Note: the PDK is modified. The flow below ran on ASAP7 with modified .lib files, in which the cells' delays, pin capacitances and power were randomly rescaled. The results are therefore not those of the original ASAP7. The other PDK files (.lef, .gds, wire RC) are unchanged.

[src/rtl/entrada_dos_digitos_pkg.sv]
// Purpose : shared types and constants for the two-digit BCD entry block.
// Latency : n/a (package only).
// Backpr. : n/a (package only).
//
// Contents: FSM state encoding, decimal constants, combination width and a
// shift-add helper that turns a tens/units pair into its binary value.
package entrada_dos_digitos_pkg;

  typedef enum logic [1:0] {
    ESPERA_DECENAS  = 2'd0,
    ESPERA_UNIDADES = 2'd1,
    ENTREGA         = 2'd2
  } estado_t;

  localparam int BASE_DECIMAL      = 10;
  localparam int VALOR_MAXIMO      = 99;
  localparam int ANCHO_COMBINACION = 7;

  // Largest legal BCD digit; anything above is rejected at the input.
  localparam logic [3:0] DIGITO_MAXIMO = 4'(BASE_DECIMAL - 1);

  // tens*10 + units built as (tens<<3)+(tens<<1)+units. With legal digits the
  // result never exceeds VALOR_MAXIMO, so 7 bits are always enough.
  function automatic logic [ANCHO_COMBINACION-1:0] combina_digitos(
    input logic [3:0] decenas,
    input logic [3:0] unidades
  );
    logic [ANCHO_COMBINACION-1:0] w_por8;
    logic [ANCHO_COMBINACION-1:0] w_por2;
    logic [ANCHO_COMBINACION-1:0] w_unid;
    w_por8 = {decenas, 3'b000};
    w_por2 = {2'b00, decenas, 1'b0};
    w_unid = {3'b000, unidades};
    return w_por8 + w_por2 + w_unid;
  endfunction

endpackage

[src/rtl/entrada_dos_digitos_contador.sv]
// Purpose : cycle counter that flags when the units digit has waited too long.
// Latency : o_expira is combinational from the counter register.
// Backpr. : none; counts while i_habilitar is high, holds at the limit.
//
// Ports: clk, reset (sync, active high), i_limpiar (restart from zero),
//        i_habilitar (count this cycle), o_expira (count == TIMEOUT_CICLOS-1).
module contador_timeout #(
  parameter int TIMEOUT_CICLOS = 1000
) (
  input  logic clk,
  input  logic reset,
  input  logic i_limpiar,
  input  logic i_habilitar,
  output logic o_expira
);

  localparam int ANCHO = (TIMEOUT_CICLOS > 1) ? $clog2(TIMEOUT_CICLOS) : 1;
  localparam logic [ANCHO-1:0] LIMITE = ANCHO'(TIMEOUT_CICLOS - 1);

  logic [ANCHO-1:0] r_cuenta;

  always_ff @(posedge clk) begin
    if (reset) begin
      r_cuenta <= '0;
    end else if (i_limpiar) begin
      r_cuenta <= '0;
    end else if (i_habilitar && (r_cuenta != LIMITE)) begin
      // Saturate at the limit so the counter can never wrap back to zero.
      r_cuenta <= r_cuenta + ANCHO'(1);
    end
  end

  assign o_expira = (r_cuenta == LIMITE);

endmodule

[src/rtl/entrada_dos_digitos.sv]
// Purpose : collects a tens then a units BCD digit and outputs their binary value.
// Latency : combinacion/combinacion_valida appear one cycle after the units edge.
// Backpr. : listo=0 for the single ENTREGA cycle; digits offered then are dropped.
//
// Ports: clk, reset (sync, active high), digito_valido/digito (BCD input),
//        borrar (abort entry), listo (digit accepted this cycle),
//        combinacion[6:0] (last completed value), combinacion_valida,
//        error_digito, expirado (one-cycle status pulses).
module entrada_dos_digitos
  import entrada_dos_digitos_pkg::*;
#(
  parameter int TIMEOUT_CICLOS = 1000
) (
  input  logic                         clk,
  input  logic                         reset,
  input  logic                         digito_valido,
  input  logic [3:0]                   digito,
  input  logic                         borrar,
  output logic                         listo,
  output logic [ANCHO_COMBINACION-1:0] combinacion,
  output logic                         combinacion_valida,
  output logic                         error_digito,
  output logic                         expirado
);

  estado_t                      r_estado;
  estado_t                      w_estado_sig;
  logic [3:0]                   r_decenas;
  logic [ANCHO_COMBINACION-1:0] r_combinacion;
  logic                         r_combinacion_valida;
  logic                         r_error_digito;
  logic                         r_expirado;

  logic w_listo;
  logic w_intento;
  logic w_ilegal;
  logic w_acepta;
  logic w_rechaza;
  logic w_en_decenas;
  logic w_en_unidades;
  logic w_completa;
  logic w_cont_expira;
  logic w_expira;

  assign w_listo       = (r_estado != ENTREGA);
  assign w_en_decenas  = (r_estado == ESPERA_DECENAS);
  assign w_en_unidades = (r_estado == ESPERA_UNIDADES);

  // borrar outranks any digit presented in the same cycle.
  assign w_intento  = w_listo & digito_valido & ~borrar;
  assign w_ilegal   = (digito > DIGITO_MAXIMO);
  assign w_acepta   = w_intento & ~w_ilegal;
  assign w_rechaza  = w_intento & w_ilegal;
  assign w_completa = w_en_unidades & w_acepta;

  // A units digit on the expiry cycle wins; a rejected digit freezes the
  // state, so the expiry is simply re-evaluated on the following cycle.
  assign w_expira = w_en_unidades & w_cont_expira & ~borrar & ~w_acepta & ~w_rechaza;

  contador_timeout #(
    .TIMEOUT_CICLOS(TIMEOUT_CICLOS)
  ) u_contador (
    .clk        (clk),
    .reset      (reset),
    .i_limpiar  (w_en_decenas & w_acepta),
    .i_habilitar(w_en_unidades & ~w_rechaza),
    .o_expira   (w_cont_expira)
  );

  always_ff @(posedge clk) begin
    if (reset) begin
      r_estado <= ESPERA_DECENAS;
    end else begin
      r_estado <= w_estado_sig;
    end
  end

  always_comb begin
    w_estado_sig = r_estado;
    if (borrar) begin
      w_estado_sig = ESPERA_DECENAS;
    end else begin
      unique case (r_estado)
        ESPERA_DECENAS: begin
          if (w_acepta) w_estado_sig = ESPERA_UNIDADES;
        end
        ESPERA_UNIDADES: begin
          if (w_acepta)      w_estado_sig = ENTREGA;
          else if (w_expira) w_estado_sig = ESPERA_DECENAS;
        end
        ENTREGA: begin
          w_estado_sig = ESPERA_DECENAS;
        end
        default: begin
          w_estado_sig = ESPERA_DECENAS;
        end
      endcase
    end
  end

  always_ff @(posedge clk) begin
    if (reset) begin
      r_decenas            <= '0;
      r_combinacion        <= '0;
      r_combinacion_valida <= 1'b0;
      r_error_digito       <= 1'b0;
      r_expirado           <= 1'b0;
    end else begin
      r_combinacion_valida <= w_completa;
      r_error_digito       <= w_rechaza;
      r_expirado           <= w_expira;

      // Abort and timeout both throw away the partial entry.
      if (borrar || w_expira) begin
        r_decenas <= '0;
      end else if (w_en_decenas && w_acepta) begin
        r_decenas <= digito;
      end

      if (w_completa) begin
        r_combinacion <= combina_digitos(r_decenas, digito);
      end
    end
  end

  assign listo              = w_listo;
  assign combinacion        = r_combinacion;
  assign combinacion_valida = r_combinacion_valida;
  assign error_digito       = r_error_digito;
  assign expirado           = r_expirado;

endmodule

[config.mk]
export PLATFORM = asap7
export DESIGN_NAME = entrada_dos_digitos
export DESIGN_NICKNAME = d
export VERILOG_FILES = /design/src/rtl/entrada_dos_digitos_pkg.sv /design/src/rtl/entrada_dos_digitos_contador.sv /design/src/rtl/entrada_dos_digitos.sv
export SDC_FILE = /design/constraint.sdc
export NUM_CORES = 1
export LEC_CHECK = 0
export ABC_AREA = 1
export ABC_CLOCK_PERIOD_IN_PS = 635
export CORE_UTILIZATION = 35
export CORNER = TC
export CTS_CLUSTER_SIZE = 24
export DETAILED_ROUTE_END_ITERATION = 7
export DONT_BUFFER_PORTS = 1
export GPL_TIMING_DRIVEN = 0
export SYNTH_ARGS = -nofsm -noshare
export SYNTH_HDL_FRONTEND = slang
export SYNTH_HIERARCHICAL = 1
export SYNTH_MINIMUM_KEEP_SIZE = 0
export SYNTH_SLANG_ARGS = --single-unit
export TC_NLDM_LIB_FILES = /design/modified/asap7sc7p5t_AO_RVT_TT_nldm_211120.lib /design/modified/asap7sc7p5t_INVBUF_RVT_TT_nldm_220122.lib /design/modified/asap7sc7p5t_OA_RVT_TT_nldm_211120.lib /design/modified/asap7sc7p5t_SIMPLE_RVT_TT_nldm_211120.lib /design/modified/asap7sc7p5t_SEQ_RVT_TT_nldm_220123.lib
[constraint.sdc]
# times in ps, capacitances in fF
create_clock -name clk -period 635 [get_ports clk]
set_input_delay 31.75 -clock clk [delete_from_list [all_inputs] [get_ports clk]]
set_output_delay 31.75 -clock clk [all_outputs]
set_load 2 [all_outputs]
[asap7_excerpts/config.mk]
# Some lines of asap7/config.mk
# The design's config.mk overrides what is set with ?=.
export DONT_USE_CELLS          = *x1p*_ASAP7* *xp*_ASAP7*
export DONT_USE_CELLS          += SDF* ICG*
export IO_PLACER_H             ?= M4
export IO_PLACER_V             ?= M5
export PLACE_DENSITY ?= 0.60
export MIN_ROUTING_LAYER       ?= M2
export MIN_CLK_ROUTING_LAYER   ?= M4
export MAX_ROUTING_LAYER       ?= M7
[asap7_excerpts/tech.lef]
# Some lines of asap7/lef/asap7_tech_1x_201209.lef
LAYER M2
  TYPE ROUTING ;
  DIRECTION HORIZONTAL ;
  WIDTH 0.018 ;
  PITCH 0.045 0.036 ;
END M2
LAYER M3
  TYPE ROUTING ;
  DIRECTION VERTICAL ;
  PITCH 0.036 ;
  WIDTH 0.018 ;
END M3
LAYER M4
  TYPE ROUTING ;
  DIRECTION HORIZONTAL ;
  PITCH 0.048 ;
  WIDTH 0.024 ;
END M4
LAYER M5
  TYPE ROUTING ;
  DIRECTION VERTICAL ;
  PITCH 0.048 ;
  WIDTH 0.024 ;
END M5
LAYER M6
  TYPE ROUTING ;
  DIRECTION HORIZONTAL ;
  PITCH 0.064 ;
  WIDTH 0.032 ;
END M6
LAYER M7
  TYPE ROUTING ;
  DIRECTION VERTICAL ;
  PITCH 0.064 ;
  WIDTH 0.032 ;
  TYPE ROUTING ;
  DIRECTION VERTICAL ;
END M7
# Some lines of asap7/lef/asap7sc7p5t_28_R_1x_220121a.lef
SITE asap7sc7p5t
  CLASS CORE ;
  SIZE 0.054 BY 0.270 ;
END asap7sc7p5t
[asap7_excerpts/setRC.tcl]
# Some lines of asap7/setRC.tcl
# kohm/um and fF/um, for estimates until the routed wires are extracted.
set_layer_rc -layer M2 -resistance 4.62311E-02 -capacitance 1.84542E-01
set_layer_rc -layer M3 -resistance 3.63251E-02 -capacitance 1.53955E-01
set_layer_rc -layer M4 -resistance 2.03083E-02 -capacitance 1.89434E-01
set_layer_rc -layer M5 -resistance 1.93005E-02 -capacitance 1.71593E-01
set_layer_rc -layer M6 -resistance 1.18619E-02 -capacitance 1.76146E-01
set_layer_rc -layer M7 -resistance 1.25311E-02 -capacitance 1.47030E-01
set_wire_rc -signal -resistance 3.23151E-02 -capacitance 1.73323E-01
set_wire_rc -clock -resistance 5.13971E-02 -capacitance 1.44549E-01
[asap7_excerpts/modified/cells.lib]
/* modified .lib: these are not the original PDK's values */
/* An excerpt, not the whole library; the values are the modified ones that the flow read. It holds,
   for a selection of cell families, the type with the most total area after synthesis of run 1. It
   also covers part of the worst setup path after synthesis of run 1. Some of that path's arcs have
   their delay table, with only the index points near the path's slews and loads. Of an arc's
   conditions, only those that set its delay on the path are kept. The other tables are samples, cut
   to their first index points. All files have the units and conditions of the first. Everything
   else is left out. */
/* /design/modified/asap7sc7p5t_AO_RVT_TT_nldm_211120.lib (modified) */
library (asap7sc7p5t_AO_RVT_TT_nldm_211120) {
  delay_model : table_lookup;
  capacitive_load_unit (1,ff);
  leakage_power_unit : "1pW";
  time_unit : "1ps";
  voltage_unit : "1V";
  nom_voltage : 0.7;
  lu_table_template (delay_template_7x7_x1) {
    variable_1 : input_net_transition;
    variable_2 : total_output_net_capacitance;
  }
  power_lut_template (power_template_7x7_x1) {
    variable_1 : input_transition_time;
    variable_2 : total_output_net_capacitance;
  }
  cell (AOI21x1_ASAP7_75t_R) {
    area : 0.11664;
    leakage_power () {
      value : 79.9842;
    }
    pin (Y) {
      direction : output;
      function : "(!A1 * !B) + (!A2 * !B)";
      timing () {
        related_pin : "A1";
        timing_sense : negative_unate;
        timing_type : combinational;
        cell_rise (delay_template_7x7_x1) {
          index_1 ("20, 40, 80");
          index_2 ("0.36, 0.72");
          values ( \
            "13.3957, 15.5597", \
            "16.5488, 19.1958", \
            "20.8294, 24.306" \
          );
        }
      }
      internal_power () {
        related_pin : "B";
        when : "(!A1 * !A2)";
        rise_power (power_template_7x7_x1) {
          index_1 ("5, 10, 20");
          index_2 ("0.36, 0.72");
          values ( \
            "0.337364, 0.342613", \
            "0.329723, 0.336252", \
            "0.329375, 0.329293" \
          );
        }
      }
    }
    pin (A1) {
      direction : input;
      capacitance : 1.20152;
    }
    pin (A2) {
      direction : input;
      capacitance : 1.04035;
    }
    pin (B) {
      direction : input;
      capacitance : 1.22512;
    }
  }
}
/* /design/modified/asap7sc7p5t_INVBUF_RVT_TT_nldm_220122.lib (modified) */
library (asap7sc7p5t_INVBUF_RVT_TT_nldm_211120) {
  lu_table_template (delay_template_7x7_x1) {
    variable_1 : input_net_transition;
    variable_2 : total_output_net_capacitance;
  }
  cell (BUFx6f_ASAP7_75t_R) {
    area : 0.1458;
    leakage_power () {
      value : 192.358;
    }
    pin (Y) {
      direction : output;
      function : "A";
      timing () {
        related_pin : "A";
        timing_sense : positive_unate;
        timing_type : combinational;
        cell_rise (delay_template_7x7_x1) {
          index_1 ("5, 10");
          index_2 ("2.88, 5.76");
          values ( \
            "13.9545, 16.2549", \
            "15.5989, 17.8946" \
          );
        }
      }
    }
    pin (A) {
      direction : input;
      capacitance : 1.34721;
    }
  }
  cell (INVx1_ASAP7_75t_R) {
    area : 0.04374;
    leakage_power () {
      value : 21.4867;
    }
    pin (Y) {
      direction : output;
      function : "!A";
      timing () {
        related_pin : "A";
        timing_sense : negative_unate;
        timing_type : combinational;
        cell_rise (delay_template_7x7_x1) {
          index_1 ("40, 80, 160, 320");
          index_2 ("0.72, 1.44, 2.88");
          values ( \
            "18.671, 24.6313, 33.601", \
            "25.0897, 33.4667, 46.1014", \
            "33.9926, 45.5826, 63.1426", \
            "46.2222, 61.9307, 85.9882" \
          );
        }
      }
    }
    pin (A) {
      direction : input;
      capacitance : 0.657124;
    }
  }
}
/* /design/modified/asap7sc7p5t_OA_RVT_TT_nldm_211120.lib (modified) */
library (asap7sc7p5t_OA_RVT_TT_nldm_211120) {
  lu_table_template (delay_template_7x7_x1) {
    variable_1 : input_net_transition;
    variable_2 : total_output_net_capacitance;
  }
  cell (OAI21x1_ASAP7_75t_R) {
    area : 0.11664;
    leakage_power () {
      value : 63.0383;
    }
    pin (Y) {
      direction : output;
      function : "(!A1 * !A2) + (!B)";
      timing () {
        related_pin : "A1";
        timing_sense : negative_unate;
        timing_type : combinational;
        cell_rise (delay_template_7x7_x1) {
          index_1 ("5, 10");
          index_2 ("0.72, 1.44, 2.88");
          values ( \
            "13.3278, 17.004, 24.3", \
            "15.2847, 18.9978, 26.3399" \
          );
        }
      }
    }
    pin (A1) {
      direction : input;
      capacitance : 1.61298;
    }
    pin (A2) {
      direction : input;
      capacitance : 1.38112;
    }
    pin (B) {
      direction : input;
      capacitance : 1.8135;
    }
  }
}
/* /design/modified/asap7sc7p5t_SIMPLE_RVT_TT_nldm_211120.lib (modified) */
library (asap7sc7p5t_SIMPLE_RVT_TT_nldm_211120) {
  lu_table_template (delay_template_7x7_x1) {
    variable_1 : input_net_transition;
    variable_2 : total_output_net_capacitance;
  }
  power_lut_template (power_template_7x7_x1) {
    variable_1 : input_transition_time;
    variable_2 : total_output_net_capacitance;
  }
  cell (AND2x2_ASAP7_75t_R) {
    area : 0.08748;
    leakage_power () {
      value : 86.8759;
    }
    pin (Y) {
      direction : output;
      function : "(A * B)";
      timing () {
        related_pin : "A";
        timing_sense : positive_unate;
        timing_type : combinational;
        cell_rise (delay_template_7x7_x1) {
          index_1 ("5, 10");
          index_2 ("1.44, 2.88, 5.76");
          values ( \
            "27.274, 32.3033, 41.0413", \
            "28.9741, 33.9883, 42.7599" \
          );
        }
      }
    }
    pin (A) {
      direction : input;
      capacitance : 0.739489;
    }
    pin (B) {
      direction : input;
      capacitance : 0.805273;
    }
  }
  cell (FAx1_ASAP7_75t_R) {
    area : 0.20412;
    leakage_power () {
      value : 173.995;
    }
    pin (CON) {
      direction : output;
      function : "(!A * !B) + (!A * !CI) + (!B * !CI)";
      timing () {
        related_pin : "CI";
        timing_sense : negative_unate;
        timing_type : combinational;
        when : "(!A * B)";
        cell_rise (delay_template_7x7_x1) {
          index_1 ("20, 40");
          index_2 ("1.44, 2.88, 5.76");
          values ( \
            "51.0097, 71.1, 111.22", \
            "62.6277, 82.7274, 122.594" \
          );
        }
      }
    }
    pin (SN) {
      direction : output;
      function : "(A * B * !CI) + (A * !B * CI) + (!A * B * CI) + (!A * !B * !CI)";
    }
    pin (A) {
      direction : input;
      capacitance : 2.0462;
    }
    pin (B) {
      direction : input;
      capacitance : 2.23632;
    }
    pin (CI) {
      direction : input;
      capacitance : 1.6738;
    }
  }
  cell (NAND2x1_ASAP7_75t_R) {
    area : 0.08748;
    leakage_power () {
      value : 48.3548;
    }
    pin (Y) {
      direction : output;
      function : "(!A) + (!B)";
      timing () {
        related_pin : "A";
        timing_sense : negative_unate;
        timing_type : combinational;
        cell_fall (delay_template_7x7_x1) {
          index_1 ("10, 20, 40");
          index_2 ("0.72, 1.44");
          values ( \
            "11.3679, 14.1134", \
            "13.7213, 16.9518", \
            "17.0569, 21.0387" \
          );
        }
      }
    }
    pin (A) {
      direction : input;
      capacitance : 1.04959;
    }
    pin (B) {
      direction : input;
      capacitance : 1.04975;
    }
  }
  cell (NOR2x1_ASAP7_75t_R) {
    area : 0.08748;
    leakage_power () {
      value : 49.2377;
    }
    pin (Y) {
      direction : output;
      function : "(!A * !B)";
      timing () {
        related_pin : "B";
        timing_sense : negative_unate;
        timing_type : combinational;
        cell_fall (delay_template_7x7_x1) {
          index_1 ("10, 20, 40, 80");
          index_2 ("1.44, 2.88");
          values ( \
            "11.888, 16.9381", \
            "15.2791, 20.463", \
            "20.1616, 26.9904", \
            "26.7393, 36.1575" \
          );
        }
      }
      internal_power () {
        related_pin : "B";
        rise_power (power_template_7x7_x1) {
          index_1 ("5, 10, 20");
          index_2 ("0.72, 1.44, 2.88");
          values ( \
            "0.173342, 0.176739, 0.17918", \
            "0.167846, 0.173073, 0.174523", \
            "0.164073, 0.166858, 0.169953" \
          );
        }
      }
    }
    pin (A) {
      direction : input;
      capacitance : 1.00136;
    }
    pin (B) {
      direction : input;
      capacitance : 1.01718;
    }
  }
  cell (XOR2x2_ASAP7_75t_R) {
    area : 0.16038;
    leakage_power () {
      value : 134.005;
    }
    pin (Y) {
      direction : output;
      function : "(A * !B) + (!A * B)";
      timing () {
        related_pin : "A";
        timing_sense : positive_unate;
        timing_type : combinational;
        when : "!B";
        cell_rise (delay_template_7x7_x1) {
          index_1 ("5, 10, 20");
          index_2 ("1.44, 2.88");
          values ( \
            "22.6214, 26.4579", \
            "23.806, 27.6399", \
            "26.0026, 29.8185" \
          );
        }
      }
    }
    pin (A) {
      direction : input;
      capacitance : 0.994504;
    }
    pin (B) {
      direction : input;
      capacitance : 1.04979;
    }
  }
}
/* /design/modified/asap7sc7p5t_SEQ_RVT_TT_nldm_220123.lib (modified) */
library (asap7sc7p5t_SEQ_RVT_TT_nldm_220123) {
  lu_table_template (delay_template_7x7) {
    variable_1 : input_net_transition;
    variable_2 : total_output_net_capacitance;
  }
  power_lut_template (passive_power_template_7x1) {
    variable_1 : input_transition_time;
  }
  cell (DFFHQNx1_ASAP7_75t_R) {
    area : 0.2916;
    leakage_power () {
      value : 94.1922;
    }
    pin (QN) {
      direction : output;
      function : "IQN";
      timing () {
        related_pin : "CLK";
        timing_sense : non_unate;
        timing_type : rising_edge;
        cell_fall (delay_template_7x7) {
          index_1 ("5, 10, 20");
          index_2 ("2.88, 5.76, 11.52");
          values ( \
            "68.9655, 83.5043, 107.643", \
            "70.9992, 85.5385, 109.671", \
            "74.8265, 89.3694, 113.511" \
          );
        }
      }
    }
    pin (CLK) {
      direction : input;
      capacitance : 0.512715;
      internal_power () {
        when : "(!D * !QN)";
        fall_power (passive_power_template_7x1) {
          index_1 ("5, 10");
          values ( \
            "0.837802, 0.832791" \
          );
        }
      }
    }
    pin (D) {
      direction : input;
      capacitance : 0.603528;
    }
    ff (IQN,IQNN) {
      clocked_on : "CLK";
      next_state : "!D";
    }
  }
}
The following results are with the modified .lib, not the original.
* Word-level counts from Yosys, hierarchy flattened *
Index checks and enable logic that the tools add are counted.

storage, ports and cells
  input bits = 8
  bits in registers = 26
  memory bits (read-only) = 0
  memories = 0
  bits in latches = 0
  memory bits (writable) = 0
  word-level logic and storage cells = 44

cells by class
  reductions and logical operators = 8
  $lt $le $gt $ge = 1
  shifts and indexed selects = 0
  add/subtract/negate cells = 3
  div/mod/pow operators = 0
  bitwise operators = 15
  multiplexer cells = 4
  $mul = 0
  equal/unequal tests = 6

operator list
  kind                                                                      count
  1-bit bitwise AND                                                         11
  10-bit by 1-bit adder with 10-bit output (second input constant)          1
  10-bit == test (second input constant)                                    1
  10-bit inequality test (second input constant)                            1
  7-bit by 4-bit adder with 7-bit output                                    1
  7-bit by 5-bit adder with 7-bit output                                    1
  2-bit 2-to-1 mux                                                          3
  2-bit OR reduction                                                        3
  4-bit greater-than comparator (second input constant)                     1
  2-bit inequality test (second input constant)                             2
  1-bit inverter                                                            4
  2-bit case mux with 2 select lines                                        1
  3-bit by 2-bit inequality test with 1-bit output (second input constant)  1
  2-bit by 1-bit == test with 1-bit output (second input constant)          1
  1-bit logical AND                                                         2
  2-bit logical NOT                                                         1
  2-bit AND reduction                                                       1
  1-bit logical OR                                                          1

* Longest topological paths before layout *
Gate-level depths: netlist of run 1.

  depth in word-level cells = 10
  depth in mapped cells = 11
  gate-level depth less buffers = 11

* By module *
Netlist of run 1, hierarchy kept.

modules (own cells, without submodules)
  module               instances  seq. area each (sq um)  cells an instance  area each (sq um)
  entrada_dos_digitos  1          4.666                   125                15.965
  contador_timeout     1          2.916                   74                 9.360

* Worst setup path before layout of run 1 *
No wires, ideal clock.

  path type = reg2reg
  from = register r_decenas[0]
  to = register r_combinacion[4], in the netlist combinacion[4]
  buffers on the path = 0
  arrival = 459.8 ps
  slack = 151.4 ps
  library setup time = 23.8 ps
  stages on the path, launching flop included = 8
  cells stage by stage = DFFHQNx1 FAx1 INVx1 NOR2x1 FAx1 INVx1 NAND2x1 AOI21x1

on the way
  word-level cells in the longest chain between the ends = 2

ends and longest elaborated chain
  item                                    RTL line                       source
  from (decl)                             entrada_dos_digitos.sv:28      logic [3:0] r_decenas;
  from (signal assigned)                  entrada_dos_digitos.sv:117     r_decenas <= digito;
  7-bit by 5-bit adder with 7-bit output  entrada_dos_digitos_pkg.sv:34  return w_por8 + w_por2 + w_unid;
  7-bit by 4-bit adder with 7-bit output  entrada_dos_digitos_pkg.sv:34
  to (signal assigned)                    entrada_dos_digitos.sv:121     r_combinacion <= combina_digitos(r_decenas, digito);
  to (decl)                               entrada_dos_digitos.sv:29      logic [ANCHO_COMBINACION-1:0] r_combinacion;

No other way between the ends.
A chain may end at the register's enable or synchronous reset.

* Worst setup path after layout of run 1 *
Same ends and word-level chain as after synthesis.

* Cells and area after synthesis of run 1, for the excerpt's cell types *
instances and area
  cell type                      count  area (sq um)
  DFFHQNx1                       26     7.582
  AOI21x1                        25     2.916
  NOR2x1                         30     2.624
  INVx1                          37     1.618
  NAND2x1                        14     1.225
  XOR2x2                         6      0.962
  FAx1                           3      0.612
  AND2x2                         5      0.437
  OAI21x1                        2      0.233
  BUFx6f                         1      0.146
  types not in the excerpt (17)  50     6.969
  total                          199    25.325

* Slew, load and delay along the worst setup path after synthesis of run 1 *
No wires, ideal clock.

launch
  path type = reg2reg
  clock arrival at the launching flip-flop = 0.0 ps

arc by arc
  cell type  pins     transitions  input slew (ps)  fanout  output load (fF)  cell delay (ps)
  DFFHQNx1   CLK->QN  rise->fall   0.0              3       3.94              72.3
  FAx1       B->CON   fall->rise   48.8             1       2.04              78.9
  FAx1       CON->SN  rise->fall   105.7            2       1.71              63.0
  INVx1      A->Y     fall->rise   83.6             1       1.02              29.0
  NOR2x1     B->Y     rise->fall   33.9             1       1.67              19.7
  FAx1       CI->CON  fall->rise   36.4             3       3.24              85.6
  FAx1       CON->SN  rise->fall   145.3            1       0.66              50.6
  INVx1      A->Y     fall->rise   69.4             1       1.05              26.9
  NAND2x1    A->Y     rise->fall   31.1             1       1.20              18.0
  AOI21x1    A1->Y    fall->rise   24.7             1       0.60              15.7

end of the path
  arrival = 459.8 ps
  data required time = 611.2 ps
  slack = 151.4 ps

The following results are with the modified .lib, not the original.
==> results of run 1 <==
==> routing by layer <==
metal	part of all wire	wire length, um	GRT usage	vias to the layer above
M2	0.46	167	0.106	742
M7	0	0	0	-
M1	-	-	-	618
M3	0.43	155	0.0766	39
M6	0	0	0	0
M4	0.055	20	0.0118	12
M5	0.052	19	0.0203	0
==> metrics by stage <==
step | instances | instance area, um2 | utilization | power, W | hold WS (ps)
2_1_floorplan | 199 | 25.3 | - | 0.0000856 | 42.5
3_3_place_gp | 261 | 27.1 | 0.382 | 0.0000865 | 43.7
3_5_place_dp | 261 | 27.1 | 0.382 | 0.0000865 | 44.1
4_1_cts | 273 | 28.0 | 0.395 | 0.000105 | 1.93
5_1_grt | 273 | 28.0 | 0.395 | 0.000106 | 1.67
6_report | 273 | 28.0 | 0.395 | 0.000104 | 3.18
==> cells in the mapped netlist (all sizes together) <==
master / instances
AND2: 5
AND3: 1
AND4: 1
AO21: 1
AOI21: 25
AOI211: 1
BUF: 2
DFFHQN: 26
FA: 3
INV: 46
NAND2: 21
NAND3: 2
NOR2: 37
NOR3: 17
OA21: 1
OAI21: 2
XNOR2: 2
XOR2: 6
==> kinds of logic after synthesis <==
group / Yosys count / synth area share
flip-flops: 26 / 0.299
AO/OA/AOI/OAI: 30 / 0.139
AND/OR/NAND/NOR: 84 / 0.388
adder cells (fa/ha/maj): 3 / 0.0242
XOR/XNOR: 8 / 0.0507
buffers and inverters: 48 / 0.0990
==> power by group <==
| part | total (W) | switching, W | internal, W | leakage [nW] |
|---|---|---|---|---|
| Sequential | 0.0000715 | 0.000000566 | 0.0000710 | 2.34 |
| Clock | 0.0000196 | 0.0000151 | 0.00000454 | 0.0962 |
| Combinational | 0.0000126 | 0.00000854 | 0.00000401 | 8.93 |
| Total | 0.000104 | 0.0000242 | 0.0000795 | 11.4 |
==> registers in the layout, summed over array words and instances, names as in the netlist <==
signal / flops
combinacion: 7
error_digito: 1
r_decenas: 4
combinacion_valida: 1
r_estado: 2
u_contador/r_cuenta: 10
expirado: 1
==> worst max-delay path, stage by stage (launching register included) <==
cell and delay [ps]:
DFFHQNx1 90, FAx1 147, INVx1 32, NOR2x1 21, FAx1 148, INVx1 28, NAND2x1 18, AOI21x1 16
==> worst min path at each step <==
stage / depth (start not counted) / startpoint / slack [ps] / to
floorplan: 2 / digito[0] / 42 / r_decenas[0]$_SDFFE_PP0P_
global placement: 2 / digito[3] / 44 / r_decenas[3]$_SDFFE_PP0P_
detailed placement: 2 / digito[3] / 44 / r_decenas[3]$_SDFFE_PP0P_
CTS: 3 / digito[0] / 2 / r_decenas[0]$_SDFFE_PP0P_
global route: 3 / digito[0] / 2 / r_decenas[0]$_SDFFE_PP0P_
finish: 3 / digito[0] / 3 / r_decenas[0]$_SDFFE_PP0P_
==> area by class of cell <==
class	count	area, um2	area share
plain buffers	2	0.219	0.00781
well taps	62	1.81	0.0645
multi-input cells	125	15.2	0.544
flip-flops and latches	26	7.58	0.271
inverters	46	2.29	0.0817
clock buffers	3	0.219	0.00781
repair buffers	9	0.656	0.0234
==> metrics, run 1 <==
chip width=around 11 um; Worst-Skew Late Latency=49 ps; gpl congestion=0.527; Clock Skews=4.15 ps; per-cell routed wire length=about 1.3 um; CTS tree=done; max_slew headroom=0.525; Least-Margin Pin Slew=approximately 150 ps; worst vdd ir=733 uV; vias post-DR=roughly 1400; Post-Syn Instances=between 150 and 200; area leader, netlist=DFFHQNx1; vias in the first global route=between 1000 and 1500; clock root buffer=BUFx2; Synthesized Nets=210; Min-Delay Path Class=in2reg; CTS resizes=0; commonest non-fill, non-tap cells in the layout=37 x INVx1, 30 x NOR2x1, 26 x DFFHQNx1; Mapped Avg Cell Area=between 0.1 and 0.15 um2; setup bufs post-CTS=0; First DRT Iteration DRCs=8; first-pass GRT wire length=627 um; total CTS buffers=3; nets@finish=around 220; RSZ-0062 raised after global routing=no; CP startpoint kind=flop; post-synthesis register bit count=26; Max Slew Vio Count=0; Hold Vio Cnt, Final=0; R2R Path End=combinacion[4]$_SDFFE_PP0P_; most common cell after layout, fill and taps aside=INVx1; Critical path origin=r_decenas[0]$_SDFFE_PP0P_; Final HPWL DP=291 um; Reg clk slew, reported paths=roughly 43 ps; Max clock buf depth=2; Static Leak=between 10 and 15 nW; core area=approximately 71 um2; num rows=31; PortBufs=0; Reg-to-Reg Start=r_decenas[0]$_SDFFE_PP0P_; r2r setup slk=121 ps; Area growth, synth to finish=10.6%; Worst EP required=~670 ps; Fill cells=between 300 and 400; DRC violations left=0; Seq/Total Area, Yosys=0.299; CP max FO=3; cell count of the worst reg-to-reg path=7; drt first pass iters=2; global route overflow=0; Setup Viol. Count Final=0; period utilization=0.809; largest net degree at the start of global routing=14; Place WS=between 100 and 150 ps; setup ws final=121 ps; Hold Buf Count CTS=9; DR vias/cell=between 5 and 6; IO Pins=19; synthesis warning total=33; share of cells above drive strength 1=0.251; die area=between 100 and 150 um2; Power per Cell Area=~3700 nW/um2; H-tree depth=1; Starting Density=0.357; post-synth top area share=0.299; Total Routing Usage GR=0.0437; Netlist cell types=27; ant diodes=0; status=finished clean; Max Clk Rate=roughly 1900 MHz; CP endpoint kind=flop; setup TNS=0 ps; antenna-violating nets left=0; Die Ht=around 11 um; maxcap violations=0; CP Capture Point=combinacion[4]$_SDFFE_PP0P_; min cycle time layout=between 500 and 600 ps; dominant cells by area after synthesis=DFFHQNx1 30%, AOI21x1 12%, NOR2x1 10%; routed wire length=362 um; Worst Path Arrival=roughly 550 ps; Worst Setup Path Type=reg2reg; CTS Sinks=26; Cell Area, Synth=25.3 um2
Note: power is estimated with default switching activity, not from simulation.
==> run 2, diff against run 1 <==
- ABC_CLOCK_PERIOD_IN_PS: 635 -> 490
- clock period: 635 -> 490 ps (I/O delays scaled with it)
The following results are with the modified .lib, not the original.
==> metrics, run 2 (synthesized netlist as in run 1, its figures left out) <==
setup ws final=26.2 ps (was 121 ps); DR vias/cell=5.20 (was 5.17); DR WL M3=158 um (was 155 um); clock root buffer=BUFx2 (unchanged); Worst EP required=527 ps (was 671 ps); Area growth, synth to finish=11.6% (was 10.6%); Reg clk slew, reported paths=43 ps (about the same); sequential fraction of design power=0.688 (was 0.690); Critical Path, Cell by Cell=FAx1 > INVx1 > NOR2x1 > FAx1 > INVx1 > NAND2x1 > AOI21x1 (unchanged); PortBufs=0 (unchanged); Max Slew Vio Count=0 (unchanged); period utilization=0.947 (was 0.809); Net Sw Frac=0.234 (was 0.233); die area=110 um2 (unchanged); placed insts=261 (unchanged); Largest Register=u_contador/r_cuenta (unchanged); CP max FO=3 (unchanged); Starting Density=0.357 (unchanged); Power Internal=0.000103 W (was 0.0000795 W); IO Pins=19 (unchanged); Gate power share=0.122 (was 0.121); Setup Viol. Count Final=0 (unchanged); First DRT Iteration DRCs=8 (unchanged); min cycle time layout=464 ps (was 514 ps); core area=71.0 um2 (unchanged); Reg-to-Reg Start=r_decenas[0]$_SDFFE_PP0P_ (unchanged); Final HPWL DP=291 um (unchanged); max_slew headroom=0.636 (was 0.525); r2r setup slk=26 ps (was 121 ps); most common cell after layout, fill and taps aside=INVx1 (unchanged); Worst Path Arrival=500 ps (was 550 ps); register area=7.58 um2 (unchanged); maxcap violations=0 (unchanged); CTS resizes=0 (unchanged); Hold Vio Cnt, Final=0 (unchanged); DRC violations left=0 (unchanged); placed inst area=27.1 um2 (unchanged); first-pass GRT wire length=633 um (was 627 um); status=finished clean (unchanged); global route overflow=0 (unchanged); commonest non-fill, non-tap cells in the layout=37 x INVx1, 30 x NOR2x1, 26 x DFFHQNx1 (unchanged); nets@finish=227 (was 224); Max clock buf depth=2 (unchanged); CP endpoint kind=flop (unchanged); ant diodes=0 (unchanged); Total Routing Usage GR=0.0443 (was 0.0437); per-cell routed wire length=1.33 um (about the same); switching power=0.0000316 W (was 0.0000242 W); Clock Skews=3.93 ps (was 4.15 ps); Worst Setup Path Type=reg2reg (unchanged); Static Leak=11.6 nW (was 11.4 nW); share of cells above drive strength 1=0.262 (was 0.251); antenna-violating nets left=0 (unchanged); Worst-Skew Late Latency=49 ps (about the same); non-filler cells, final=276 (was 273); vias in the first global route=1430 (was 1410); gpl congestion=0.527 (unchanged); total CTS buffers=3 (unchanged); H-tree depth=1 (unchanged); num rows=31 (unchanged); worst-path cell with the longest stage delay=FAx1 (unchanged); Largest register FFs=10 (unchanged); Max Clk Rate=2160 MHz (was 1950 MHz); cell count of the worst reg-to-reg path=7 (unchanged); Least-Margin Pin Slew=116 ps (was 152 ps); hold path endpoint=r_estado[0]$_SDFFE_PP0P_ (was r_decenas[0]$_SDFFE_PP0P_); wl on M2=169 um (was 167 um); Min-Delay Path Depth=4 (was 3); CTS Sinks=26 (unchanged); Die Ht=10.5 um (unchanged); CP startpoint kind=flop (unchanged); drt first pass iters=2 (unchanged); Place WS=-23.2 ps (was 122 ps); M4 wire length=19 um (was 20 um); Fill cells=380 (was 377); CP bufs+invs=2 (unchanged); design area=28.3 um2 (was 28.0 um2); worst vdd ir=950 uV (was 733 uV); Min-Delay Path Class=in2reg (unchanged); chip width=10.5 um (unchanged); RSZ-0062 raised after global routing=no (unchanged); Hold Startpoint=borrar (was digito[0]); CP max stage delay=140 ps (was 148 ps); top cell family by delay on the critical path=adder cells (unchanged); clock power share=0.190 (was 0.189); R2R Path End=combinacion[4]$_SDFFE_PP0P_ (unchanged); Power per Cell Area=4770 nW/um2 (was 3700 nW/um2); CTS tree=done (unchanged); Min Hold Slack=1.16 ps (was 3.18 ps); Multi-input gate area=15.2 um2 (unchanged); largest net degree at the start of global routing=14 (unchanged); vias post-DR=1435 (was 1411); routed wire length=366 um (was 362 um)
[run 2: worst reg2reg max path: cells and delay by family, from the launching register on]
kind                     cells  stage delay [ps]
AO/OA/AOI/OAI                1               16
adder cells (fa/ha/maj)      2              244
buffers and inverters        2               60
flip-flops                   1               89
AND/OR/NAND/NOR              2               42
[run 2: stage by stage]
stage,TNS (ps),util,power [W]
global route,0,0.398,0.000138
CTS,0,0.398,0.000136
detailed placement,-23.2,0.382,0.000112
floorplan,0,-,0.000111
global placement,-27.0,0.382,0.000112
finish,0,0.398,0.000135
[run 2: worst max path at each step]
stage	cells past startpoint	slack [ps]	from	end
after floorplan	7	6	r_decenas[0]$_SDFFE_PP0P_	combinacion[4]$_SDFFE_PP0P_
after global placement	7	-27	r_decenas[0]$_SDFFE_PP0P_	combinacion[4]$_SDFFE_PP0P_
after detailed placement	7	-23	r_decenas[0]$_SDFFE_PP0P_	combinacion[4]$_SDFFE_PP0P_
after CTS	7	15	r_decenas[0]$_SDFFE_PP0P_	combinacion[4]$_SDFFE_PP0P_
after global routing	7	3	r_decenas[0]$_SDFFE_PP0P_	combinacion[4]$_SDFFE_PP0P_
final	7	26	r_decenas[0]$_SDFFE_PP0P_	combinacion[4]$_SDFFE_PP0P_
[run 2: layout make-up]
class | count | share of cell area
multi-input cells | 125 | 0.539
flip-flops and latches | 26 | 0.268
inverters | 46 | 0.0810
well taps | 62 | 0.0640
repair buffers | 12 | 0.0320
clock buffers | 3 | 0.00774
plain buffers | 2 | 0.00774
[run 2: timing repair]
| action | CTS | global route |
|---|---|---|
| pin swaps | 1 | 1 |
| setup buffers | 2 | 0 |
| endpoints found under the hold margin | 12 | 0 |
| gates cloned | 0 | 0 |
| hold buffers | 10 | 0 |
| endpoints found under the setup margin | 1 | 1 |
[run 2: per-layer routing]
layer	vias up	part of all wire	track usage
M4	12	0.052	0.0118
M6	0	0	0
M1	624	-	-
M7	-	0	0
M5	0	0.052	0.0203
M2	766	0.46	0.107
M3	33	0.43	0.0780
[run 2: power groups by stage]
| stage | clock network, W | logic [W] | registers, W |
|---|---|---|---|
| floorplan | 0 | 0.0000140 | 0.0000969 |
| global placement | 0 | 0.0000151 | 0.0000970 |
| detailed placement | 0 | 0.0000150 | 0.0000970 |
| CTS | 0.0000265 | 0.0000166 | 0.0000927 |
| global route | 0.0000281 | 0.0000173 | 0.0000927 |
| finish | 0.0000256 | 0.0000165 | 0.0000927 |
==> run 3, diff against run 2 <==
- RECOVER_POWER: unset -> 100
The following results are with the modified .lib, not the original.
==> metrics, run 3 (synthesized netlist as in run 1, its figures left out) <==
period utilization=0.942 (was 0.947); nets@finish=227 (unchanged); Worst Setup Path Type=reg2reg (unchanged); R2R Path End=combinacion[4]$_SDFFE_PP0P_ (unchanged); r2r setup slk=28 ps (was 26 ps); Critical Path, Cell by Cell=FAx1 > INVx1 > NOR2x1 > FAx1 > INVx1 > NAND2x1 > AOI21x1 (unchanged); DR vias/cell=5.16 (was 5.20); Worst Path Arrival=498 ps (was 500 ps); Worst-Skew Late Latency=49 ps (about the same); status=finished clean (unchanged); Largest Register=u_contador/r_cuenta (unchanged); num rows=31 (unchanged); share of cells above drive strength 1=0.238 (was 0.262); Hold Startpoint=borrar (unchanged); Power Internal=0.000103 W (about the same); CTS Sinks=26 (unchanged); setup TNS=0 ps (unchanged); die area=110 um2 (unchanged); sequential fraction of design power=0.690 (was 0.688); Starting Density=0.357 (unchanged); worst vdd ir=948 uV (was 950 uV); Gate power share=0.119 (was 0.122); per-cell routed wire length=1.32 um (was 1.33 um); Worst EP required=527 ps (about the same); vias post-DR=1424 (was 1435); CP max FO=3 (unchanged); Crit path depth=7 (unchanged); Hold Vio Cnt, Final=0 (unchanged); vias in the first global route=1430 (unchanged); Fill cells=384 (was 380); Least-Margin Pin Slew=146 ps (was 116 ps); Min Hold Slack=1.19 ps (was 1.16 ps); Max Clk Rate=2170 MHz (was 2160 MHz); Die Ht=10.5 um (unchanged); worst-path cell with the longest stage delay=FAx1 (unchanged); H-tree depth=1 (unchanged); routed wire length=365 um (was 366 um); global route overflow=0 (unchanged); Final HPWL DP=291 um (unchanged); Max clock buf depth=2 (unchanged); ant diodes=0 (unchanged); Reg-to-Reg Start=r_decenas[0]$_SDFFE_PP0P_ (unchanged); first-pass GRT wire length=633 um (unchanged); DRC violations left=0 (unchanged); hold path endpoint=r_estado[0]$_SDFFE_PP0P_ (unchanged); maxcap violations=0 (unchanged); max_slew headroom=0.543 (was 0.636); Power per Cell Area=4830 nW/um2 (was 4770 nW/um2); Static Leak=11.3 nW (was 11.6 nW); top cell family by delay on the critical path=adder cells (unchanged); clock root buffer=BUFx2 (unchanged); Min-Delay Path Depth=4 (unchanged); Area growth, synth to finish=9.85% (was 11.6%); switching power=0.0000313 W (was 0.0000316 W); CP max stage delay=140 ps (about the same); clock power share=0.191 (was 0.190); antenna-violating nets left=0 (unchanged); Clock Skews=3.81 ps (was 3.93 ps); Setup Viol. Count Final=0 (unchanged); Reg clk slew, reported paths=43 ps (about the same); drt first pass iters=2 (unchanged); most common cell after layout, fill and taps aside=INVx1 (unchanged); Max Slew Vio Count=0 (unchanged); IO Pins=19 (unchanged); core area=71.0 um2 (unchanged); cell count of the worst reg-to-reg path=7 (unchanged); largest net degree at the start of global routing=14 (unchanged); Total Routing Usage GR=0.0443 (unchanged); Largest register FFs=10 (unchanged); Net Sw Frac=0.233 (was 0.234); total CTS buffers=3 (unchanged); chip width=10.5 um (unchanged); RSZ-0062 raised after global routing=no (unchanged); CP bufs+invs=2 (unchanged); min cycle time layout=462 ps (was 464 ps); commonest non-fill, non-tap cells in the layout=37 x INVx1, 32 x NOR2x1, 26 x DFFHQNx1 (was 37 x INVx1, 30 x NOR2x1, 26 x DFFHQNx1); CP startpoint kind=flop (unchanged); CTS tree=done (unchanged); gpl congestion=0.527 (unchanged); First DRT Iteration DRCs=5 (was 8); PortBufs=0 (unchanged); Min-Delay Path Class=in2reg (unchanged); CP endpoint kind=flop (unchanged)
run 3: changes by cell type in the layout (fill, tap and decap cells not counted):
cell     before  now
BUFx2        14   15
NAND2x1      14   16
NOR2x2        7    5
NOR2x1       30   32
NAND2x2       7    5
NAND3x2       1    0
BUFx6f        1    0
NAND3x1       1    2
run 3: stage by stage:
step	std cells	worst slack, ps	power [W]	util	cell area [um2]
floorplan	199	6.45	0.000111	-	25.3
global placement	261	-27.0	0.000112	0.382	27.1
detailed placement	261	-23.2	0.000112	0.382	27.1
CTS	276	15.3	0.000136	0.398	28.3
global route	276	3.09	0.000138	0.392	27.8
finish	276	28.4	0.000134	0.392	27.8
run 3: power groups by stage:
stage                     clock network [W]   logic, W  registers [W]
after floorplan                           0  0.0000140      0.0000969
after global placement                    0  0.0000151      0.0000970
after detailed placement                  0  0.0000150      0.0000970
after CTS                         0.0000265  0.0000166      0.0000927
after global routing              0.0000281  0.0000169      0.0000927
final                             0.0000256  0.0000160      0.0000927
run 3: how the worst max path moves through the flow:
stage / startpoint / endpoint / slack, ps
global route: r_decenas[0]$_SDFFE_PP0P_ / combinacion[4]$_SDFFE_PP0P_ / 3
floorplan: r_decenas[0]$_SDFFE_PP0P_ / combinacion[4]$_SDFFE_PP0P_ / 6
finish: r_decenas[0]$_SDFFE_PP0P_ / combinacion[4]$_SDFFE_PP0P_ / 28
CTS: r_decenas[0]$_SDFFE_PP0P_ / combinacion[4]$_SDFFE_PP0P_ / 15
global placement: r_decenas[0]$_SDFFE_PP0P_ / combinacion[4]$_SDFFE_PP0P_ / -27
detailed placement: r_decenas[0]$_SDFFE_PP0P_ / combinacion[4]$_SDFFE_PP0P_ / -23
run 3: final cells by class:
class | count | area [um2] | share of cell area
Timing Repair Buffer | 12 | 0.904 | 0.0325
Multi-Input combinational cell | 125 | 14.9 | 0.535
Tap cell | 62 | 1.81 | 0.0650
Inverter | 46 | 2.29 | 0.0823
Sequential cell | 26 | 7.58 | 0.273
Buffer | 2 | 0.146 | 0.00524
Clock buffer | 3 | 0.219 | 0.00786
run 3: what timing repair did:
action / 4_1_cts / 5_1_grt
pin swaps: 1 / 1
setup endpoints to repair: 1 / 1
hold buffers: 10 / 0
endpoints found under the hold margin: 12 / 0
resized for setup: 0 / 0
setup buffers: 2 / 0
run 3: layer usage:
metal	wire, um	up-vias	GRT usage	part of all wire
M1	-	625	-	-
M2	167	751	0.107	0.46
M3	159	36	0.0780	0.44
M4	19	12	0.0118	0.052
M5	19	0	0.0203	0.052
M6	0	0	0	0
M7	0	-	0	0
run 3: worst min-delay path, cell delays in order:
cell     delay, ps
BUFx2           14
NOR2x1          10
INVx1           14
AOI21x1         12
